<file path="config.mk">
export PLATFORM = asap7
export DESIGN_NAME = div_seq_ctrl
export DESIGN_NICKNAME = d
export VERILOG_FILES = /design/src/rtl/div_seq_ctrl.sv
export SDC_FILE = /design/constraint.sdc
export NUM_CORES = 1
export LEC_CHECK = 0
export BUFFER_PORTS_ARGS = -buffer_cell BUFx2_ASAP7_75t_R
export CORE_MARGIN = 1
export CORE_UTILIZATION = 40
export CORNER = TC
export DETAILED_ROUTE_END_ITERATION = 8
export GPL_ROUTABILITY_DRIVEN = 0
export PLACE_DENSITY = 0.61
export SETUP_SLACK_MARGIN = 30.0
export SLEW_MARGIN = 20
export SYNTH_ARGS = -nofsm -noshare
export SYNTH_HDL_FRONTEND = slang
export SYNTH_SLANG_ARGS = --single-unit
</file>
<file path="constraint.sdc">
# times in ps, capacitances in fF
create_clock -name clk -period 522 [get_ports clk]
set_clock_uncertainty 5 [all_clocks]
set_input_delay 104.4 -clock clk [delete_from_list [all_inputs] [get_ports clk]]
set_output_delay 104.4 -clock clk [all_outputs]
set_load 2 [all_outputs]
</file>
<file path="src/rtl/div_seq_ctrl.sv">
// div_seq_ctrl: multi-cycle DIV/DIVU sequencer for the EX stage.
// It performs restoring division by driving the shared single-cycle ALU
// (sub / sltu) one quotient bit at a time, with signed pre/post negation.
// Results land in internal HI/LO registers. The done pulse and the HI/LO
// write happen on the edge that leaves the DONE state.
module div_seq_ctrl #(
  parameter int unsigned W = 32
) (
  input  logic         clk,
  input  logic         rst_n,
  input  logic         start,
  input  logic         is_signed,
  input  logic [W-1:0] dividend,
  input  logic [W-1:0] divisor,
  input  logic         abort,
  input  logic [W-1:0] alu_out,
  output logic [W-1:0] alu_a,
  output logic [W-1:0] alu_b,
  output logic [4:0]   alu_op,
  output logic         alu_sel,
  output logic         busy,
  output logic         done,
  output logic         div_by_zero,
  output logic [W-1:0] lo,
  output logic [W-1:0] hi
);

  localparam int unsigned CW = 5;
  localparam logic [4:0] OP_NOP  = 5'b00000;
  localparam logic [4:0] OP_SUB  = 5'b00001;
  localparam logic [4:0] OP_SLTU = 5'b01100;

  typedef enum logic [2:0] {
    S_IDLE, S_NEGA, S_NEGB, S_CMP, S_SUB, S_FIXQ, S_FIXR, S_DONE
  } state_t;

  state_t        state, state_n;
  logic [W-1:0]  n_q, n_n, d_q, d_n, r_q, r_n, q_q, q_n;
  logic [CW-1:0] cnt_q, cnt_n;
  logic          sgn_q, sgn_n, sq_q, sq_n, sr_q, sr_n;
  logic          take_q, take_n, zero_q, zero_n;
  logic [W-1:0]  s32, s32_n;
  logic [W-1:0]  lo_n, hi_n, alu_a_n, alu_b_n;
  logic [4:0]    alu_op_n;
  logic          alu_sel_n, busy_n, done_n, dbz_n;

  // Next-state, datapath and next registered-output computation
  always_comb begin
    state_n   = state;
    n_n       = n_q;
    d_n       = d_q;
    r_n       = r_q;
    q_n       = q_q;
    cnt_n     = cnt_q;
    sgn_n     = sgn_q;
    sq_n      = sq_q;
    sr_n      = sr_q;
    take_n    = take_q;
    zero_n    = zero_q;
    lo_n      = lo;
    hi_n      = hi;
    dbz_n     = div_by_zero;
    done_n    = 1'b0;
    alu_a_n   = '0;
    alu_b_n   = '0;
    alu_op_n  = OP_NOP;
    alu_sel_n = 1'b0;
    busy_n    = 1'b0;
    s32       = {r_q[W-2:0], n_q[cnt_q]};

    if (abort && (state != S_IDLE)) begin
      state_n = S_IDLE;
    end else begin
      case (state)
        S_IDLE: begin
          if (start && !abort) begin
            n_n    = dividend;
            d_n    = divisor;
            sgn_n  = is_signed;
            sq_n   = is_signed & (dividend[W-1] ^ divisor[W-1]);
            sr_n   = is_signed & dividend[W-1];
            r_n    = '0;
            q_n    = '0;
            cnt_n  = CW'(W - 1);
            zero_n = (divisor == '0);
            if (divisor == '0)  state_n = S_DONE;
            else if (is_signed) state_n = S_NEGA;
            else                state_n = S_CMP;
          end
        end
        S_NEGA: begin
          if (n_q[W-1]) n_n = alu_out;
          state_n = S_NEGB;
        end
        S_NEGB: begin
          if (d_q[W-1]) d_n = alu_out;
          state_n = S_CMP;
        end
        S_CMP: begin
          // A set top bit of R means the shifted remainder exceeds any divisor
          take_n  = r_q[W-1] | ~alu_out[0];
          state_n = S_SUB;
        end
        S_SUB: begin
          r_n        = take_q ? alu_out : s32;
          q_n[cnt_q] = take_q;
          if (cnt_q == '0) begin
            state_n = sgn_q ? S_FIXQ : S_DONE;
          end else begin
            cnt_n   = cnt_q - CW'(1);
            state_n = S_CMP;
          end
        end
        S_FIXQ: begin
          if (sq_q) q_n = alu_out;
          state_n = S_FIXR;
        end
        S_FIXR: begin
          if (sr_q) r_n = alu_out;
          state_n = S_DONE;
        end
        S_DONE: begin
          done_n = 1'b1;
          if (zero_q) begin
            lo_n  = '1;
            hi_n  = n_q;
            dbz_n = 1'b1;
          end else begin
            lo_n  = q_q;
            hi_n  = r_q;
            dbz_n = 1'b0;
          end
          state_n = S_IDLE;
        end
        default: state_n = S_IDLE;
      endcase
    end

    // ALU drive for the state being entered, built from next datapath values
    s32_n = {r_n[W-2:0], n_n[cnt_n]};
    case (state_n)
      S_NEGA: begin alu_op_n = OP_SUB;  alu_b_n = n_n; end
      S_NEGB: begin alu_op_n = OP_SUB;  alu_b_n = d_n; end
      S_CMP:  begin alu_op_n = OP_SLTU; alu_a_n = s32_n; alu_b_n = d_n; end
      S_SUB:  begin alu_op_n = OP_SUB;  alu_a_n = s32_n; alu_b_n = d_n; end
      S_FIXQ: begin alu_op_n = OP_SUB;  alu_b_n = q_n; end
      S_FIXR: begin alu_op_n = OP_SUB;  alu_b_n = r_n; end
      default: alu_op_n = OP_NOP;
    endcase
    alu_sel_n = (state_n != S_IDLE) && (state_n != S_DONE);
    busy_n    = alu_sel_n;
  end

  // State, datapath and output registers
  always_ff @(posedge clk or negedge rst_n) begin
    if (!rst_n) begin
      state       <= S_IDLE;
      n_q         <= '0;
      d_q         <= '0;
      r_q         <= '0;
      q_q         <= '0;
      cnt_q       <= '0;
      sgn_q       <= 1'b0;
      sq_q        <= 1'b0;
      sr_q        <= 1'b0;
      take_q      <= 1'b0;
      zero_q      <= 1'b0;
      lo          <= '0;
      hi          <= '0;
      div_by_zero <= 1'b0;
      done        <= 1'b0;
      busy        <= 1'b0;
      alu_sel     <= 1'b0;
      alu_a       <= '0;
      alu_b       <= '0;
      alu_op      <= OP_NOP;
    end else begin
      state       <= state_n;
      n_q         <= n_n;
      d_q         <= d_n;
      r_q         <= r_n;
      q_q         <= q_n;
      cnt_q       <= cnt_n;
      sgn_q       <= sgn_n;
      sq_q        <= sq_n;
      sr_q        <= sr_n;
      take_q      <= take_n;
      zero_q      <= zero_n;
      lo          <= lo_n;
      hi          <= hi_n;
      div_by_zero <= dbz_n;
      done        <= done_n;
      busy        <= busy_n;
      alu_sel     <= alu_sel_n;
      alu_a       <= alu_a_n;
      alu_b       <= alu_b_n;
      alu_op      <= alu_op_n;
    end
  end

endmodule

</file>
### Word-level counts from Yosys, hierarchy flattened

Cells that the tools add are included.

| cells by class | value |
|---|---|
| add/subtract/negate cells | 1 |
| magnitude comparators | 3 |
| eq/ne operators | 14 |
| multiplexer cells | 43 |
| bitwise logic cells | 6 |
| reduce and logical (&&, ||, !) cells | 16 |

Operators by type and width:

| kind | count |
|---|---|
| $mux 32 | 16 |
| $pmux 32 s3 | 2 |
| $pmux 32 s2 | 2 |
| $pmux 32 s4 | 1 |
| $bwmux 32 | 1 |
| $logic_not 32->1 | 1 |
| $pmux 3 s8 | 1 |
| $eq 3x3->1 const B | 7 |
| $mux 5 | 3 |
| $eq 3x2->1 const B | 4 |
| $lt 5x6->1 const B | 2 |
| $mux 3 | 4 |
| $bmux 1 s5 | 2 |
| $pmux 5 s2 | 1 |
| $pmux 4 s2 | 1 |
| $eq 3x1->1 const B | 2 |
| $mux 1 | 6 |
| $reduce_bool 3->1 | 2 |
| $demux 1 s5 | 1 |
| $ge 5x1->1 const B | 1 |
| $logic_not 5->1 | 1 |
| $reduce_or 5->1 | 1 |
| $sub 5x1->5 const B | 1 |
| $logic_and 1x1->1 | 4 |
| 12 further kinds | 16 |

| storage, ports and cells | value |
|---|---|
| bits in registers | 277 |
| bits of input ports | 101 |
| output and inout bits | 137 |
| logic and storage cells | 102 |

### Longest topological paths before layout

| logic depth | value |
|---|---|
| word-level depth | 8 |
| depth in mapped cells | 11 |
| mapped depth without buffers | 9 |

### Worst setup path before layout

Ideal clock, no wire load.

| path | value |
|---|---|
| path kind | input-to-reg |
| from | input divisor[25] |
| to | register alu_b[25] |
| library setup time | 8.7 ps |
| data arrival time | 396.6 ps |
| data required time | 508.3 ps |
| path slack | 111.7 ps |
| cell stages on the path | 10 |
| path buffers | 2 |
| cells stage by stage | OR4x1 > OR5x1 > NOR2x1 > NAND3x1 > AO32x1 > BUFx2 > AND2x2 > BUFx2 > AO22x1 > AO221x1 |

| on the way | value |
|---|---|
| cells in the longest elaborated chain, start to end | 8 |
| elaborated cells between the ends (all ways) | 16 |
| classes of those cells | eq/ne (6); mux (8); reduce/logical (2) |

Ends and longest elaborated chain:

| what | line | source |
|---|---|---|
| from (decl) | 14 | `input logic [W-1:0] divisor,` |
| $logic_not 32->1 | 86 | `if (divisor == '0) state_n = S_DONE;` |
| $mux 3 | 86 |  |
| $mux 3 | 76 | `if (start && !abort) begin` |
| $pmux 3 s8 | 74 | `case (state)` |
| $mux 3 | 71 | `if (abort && (state != S_IDLE)) begin` |
| $eq 3x3->1 or $eq 3x2->1 (tied branches) | 141 | `case (state_n)` |
| $reduce_or 3->1 (no source line) | -- |  |
| $pmux 32 s4 (*) | 141 |  |
| named net alu_b_n[25] | 43 | `logic [W-1:0] lo_n, hi_n, alu_a_n, alu_b_n;` |
| to (signal assigned) | 196 | `alu_b <= alu_b_n;` |
| to (decl) | 18 | `output logic [W-1:0] alu_b,` |

Mark *: on every way through the listed nets, which the timed path passes. The rest lies on a longest branch.
A chain may end at the register's enable or synchronous reset.

### Final worst setup path

| path | value |
|---|---|
| from | register cnt_q[1] |
| to | register alu_a[0] |

| on the way | value |
|---|---|
| cells in the longest elaborated chain, start to end | 7 |
| elaborated cells between the ends (all ways) | 15 |
| classes of those cells | add/sub (1); eq/ne (2); mux (10); reduce/logical (2) |

Ends and longest elaborated chain:

| what | line | source |
|---|---|---|
| from (decl) | 39 | `logic [CW-1:0] cnt_q, cnt_n;` |
| from (signal assigned) | 183 | `cnt_q <= cnt_n;` |
| $sub 5x1->5 or $logic_not 5->1 (tied branches) | 110, 107 |  |
| $mux 5 or $mux 3 (tied branches) | 107 | `if (cnt_q == '0) begin` |
| $pmux 5 s2 or $pmux 3 s8 (tied branches) | 74 |  |
| $mux 5 or $mux 3 (tied branches) | 71 |  |
| $bmux 1 s5, or another cell as far along | 140 | `s32_n = {r_n[W-2:0], n_n[cnt_n]};` |
| $mux 1 (not written as such) or $reduce_or 2->1 (tied branches) | -- |  |
| $mux 32 (*) | 141 |  |
| named net alu_a_n[0] | 43 |  |
| to (signal assigned) | 195 | `alu_a <= alu_a_n;` |
| to (decl) | 17 | `output logic [W-1:0] alu_a,` |

Mark *: on every way through the listed nets, which the timed path passes. The rest lies on a longest branch. The select of a mux whose other input is x is not followed.

==> flow_summary.toml <==
[job]
drv_cap = 0

[die]
start_util = 0.4037
ioPinCount = 238
die_y_um = 25.08
num_rows = 85
dieArea_sq_um = 629.1
die_w_um = 25.08
core-area_sq_um = 527.9

[sta]
setup_ws_ps = 35.84
tightestPinTransition_ps = 215.9
slew_violations = 0
maxSlewHeadroom = 0.3252
rsz0062_at_grt = "false"
post-route-period-util = 0.9313
fmax_ghz = 2.057
finalSetupViolCount = 0
holdWs_ps = 16.93
finalSetupTns_ps = 0
timing.final.crit_period_ps = 486.2
final_hold_viol_count = 0

[grt]
grt_pass1_wl_um = 9983
grt_use_m4 = 0.04585
grt_max_degree = 85
grt_pass1_vias = 15260
grt_usage = 0.1283
grt_util_m2 = 0.3111
busiest_layer = "M2"
grt_use_m3 = 0.2424
overflow = 0

[synthesis]
syn_area_per_cell_sq_um = 0.1460
ys_ff_latch = 274
synth_warnings = 1
ys_types = 42
synth_area_sq_um = 213.1
syn-instance-count = 1460
synth_top_area_frac = 0.4874
ys.flop_type = "DFFASRHQNx1"
yosysTopAreaCell = "DFFASRHQNx1"
async_reset_ff_frac = 1.000
synth_area_leaders = "DFFASRHQNx1 (49%), AO22x1 (7.6%), AO32x1 (7.2%)"
yosysSeqAreaShare = 0.4874

[cts]
cts_max_level = 1
cts.clk_slew.worst_paths_ps = 21
clk_latency_ps = 88
numCtsBuffers = 16
clk_path_buf_depth = 3
cts_tree = "done"
root_buffer = "BUFx8"
clock-sinks = 274

[critical_path]
arrival_ps = 562
criticalPathCategory = "flip-flop to flip-flop"
cp_max_fo = 15
endpoint_kind = "flip-flop"
required_ps = 598
start_kind = "flip-flop"

[hold_path]
hp-class = "primary input to asynchronous set/reset pin"

[power]
powerDensity_mw_per_mm2 = 9452
ir_drop_mv = 2.911
p_comb_frac = 0.436
sw_frac_of_total = 0.4045
p_clk_frac = 0.202
switchingPower_uw = 950.5
seq_power_share = 0.361
p_int_mw = 1.399
power_mw = 2.350
p_leak_nw = 178.7

[placement]
dp_hpwl_um = 5091
place_worst_setup_slack_ps = 25.56
io_buffers = 235

[drt]
wl_um = 6970
drtIter0Drc = 593
avgViaCountPerCell = 8.682
drc = 0
vias = 18020
dr.pass1.iters = 4
wl_per_cell_um = 3.359
ant_nets = 0

[final_layout]
fillers = 2832
final_net_count = 1996
most-common-layout-cells = "DFFASRHQNx1 (274), TIEHIx1 (274), INVx1 (252)"
area_growth_pct = 16.66
antenna_cells = 0
drive_gt1_frac = 0.2425

[run_status]
status = "complete, no violations"
## flip-flops by register name, summed over array words and instances, names as in the netlist, 3 cells and up
name / count
r_q: 32
lo: 32
alu_a: 32
n_q: 32
state: 3
alu_b: 32
d_q: 32
q_q: 32
hi: 32
cnt_q: 5
## power groups by stage
stage	Combinational, mW	Clock, mW	Sequential, mW
2_1_floorplan	0.773	0	0.832
3_3_place_gp	0.983	0	0.869
3_5_place_dp	0.988	0	0.869
4_1_cts	0.991	0.477	0.857
5_1_grt	1.06	0.494	0.858
6_report	1.02	0.476	0.849
## Yosys cell counts (4+ instances only)
| cell | number |
|---|---|
| BUFx6f | 4 |
| BUFx2 | 125 |
| AO32x1 | 131 |
| AND4x1 | 4 |
| NOR2x1 | 12 |
| AO22x1 | 124 |
| AND2x2 | 49 |
| OR4x1 | 8 |
| OR5x1 | 9 |
| AND3x1 | 54 |
| AO221x2 | 4 |
| BUFx3 | 5 |
| DFFASRHQNx1 | 274 |
| OA21x2 | 9 |
| NAND2x1 | 57 |
| OAI21x1 | 4 |
| NAND3x1 | 4 |
| AOI21x1 | 68 |
| AO21x1 | 114 |
| OA211x2 | 59 |
| AO221x1 | 41 |
| OR2x2 | 12 |
| INVx1 | 254 |
| OR3x1 | 8 |
## logic make-up (layout without fill, tap and decap cells)
| group | count (synthesis) | after routing | share of synthesized area |
|---|---|---|---|
| and+or+nand+nor | 224 | 224 | 0.09817 |
| AOI/OAI and AO/OA | 565 | 565 | 0.3108 |
| other | 2 | 276 | 0.0004105 |
| xor gates and xnor gates | 1 | 1 | 0.0007525 |
| DFF | 274 | 274 | 0.4874 |
| buffers and inverters | 394 | 565 | 0.1025 |
## layout make-up
type	instances	area (sq um)	area share
Clock inverter	3	0.2479	0.0009970
Sequential cell	274	103.9	0.4178
Tie cell	276	12.07	0.04856
Tap cell	170	4.957	0.01994
Clock buffer	25	6.299	0.02533
Multi-Input combinational cell	790	87.38	0.3515
Timing Repair Buffer	280	22.39	0.09008
Inverter	257	11.40	0.04586
## repair_timing
item,4_1_cts,5_1_grt
setup endpoints to repair,0,2
resized for setup,0,1
setup buffers,0,7
hold buffers,0,0
## final timing paths
kind / start / to / slack [ps] / cells after the start
worst min-delay path: rst_n / lo[1]$_DFFE_PN0P_ / 17 / 1
worst min register to register: lo[4]$_DFFE_PN0P_ / lo[4]$_DFFE_PN0P_ / 52 / 1
min in group clk: divisor[31] / d_q[31]$_DFF_PN0_ / 48 / 2
worst max register to register: cnt_q[1]$_DFF_PN0_ / alu_a[0]$_DFF_PN0_ / 36 / 9
worst max-delay path: cnt_q[1]$_DFF_PN0_ / alu_a[0]$_DFF_PN0_ / 36 / 9
max in group asynchronous: rst_n / state[0]$_DFF_PN0_ / 333 / 2
## critical path, stage by stage, from the launching register on
cell         delay (ps)
DFFASRHQNx1          97
AND5x2               65
OR5x1                31
OA21x2               46
INVx2                38
AO221x1              40
OA211x2              38
OR5x1                53
OA31x2               31
AO22x2               25
## stage by stage
| step | utilization | instances | cell area [sq um] |
|---|---|---|---|
| 2_1_floorplan | - | 1734 | 225.1 |
| 3_3_place_gp | 0.4557 | 2038 | 240.6 |
| 3_5_place_dp | 0.4557 | 2038 | 240.6 |
| 4_1_cts | 0.4681 | 2066 | 247.1 |
| 5_1_grt | 0.4709 | 2075 | 248.6 |
| 6_report | 0.4709 | 2075 | 248.6 |
## metal layers
metal  routed length [um]  up-vias  share of wire
M5                    270        0          0.039
M1                      -     5833              -
M7                      0        -              0
M3                   3181     1843           0.46
M4                   1082      251           0.16
M6                      0        0              0
M2                   2434    10090           0.35
Note: power is estimated with default switching activity, not from simulation.
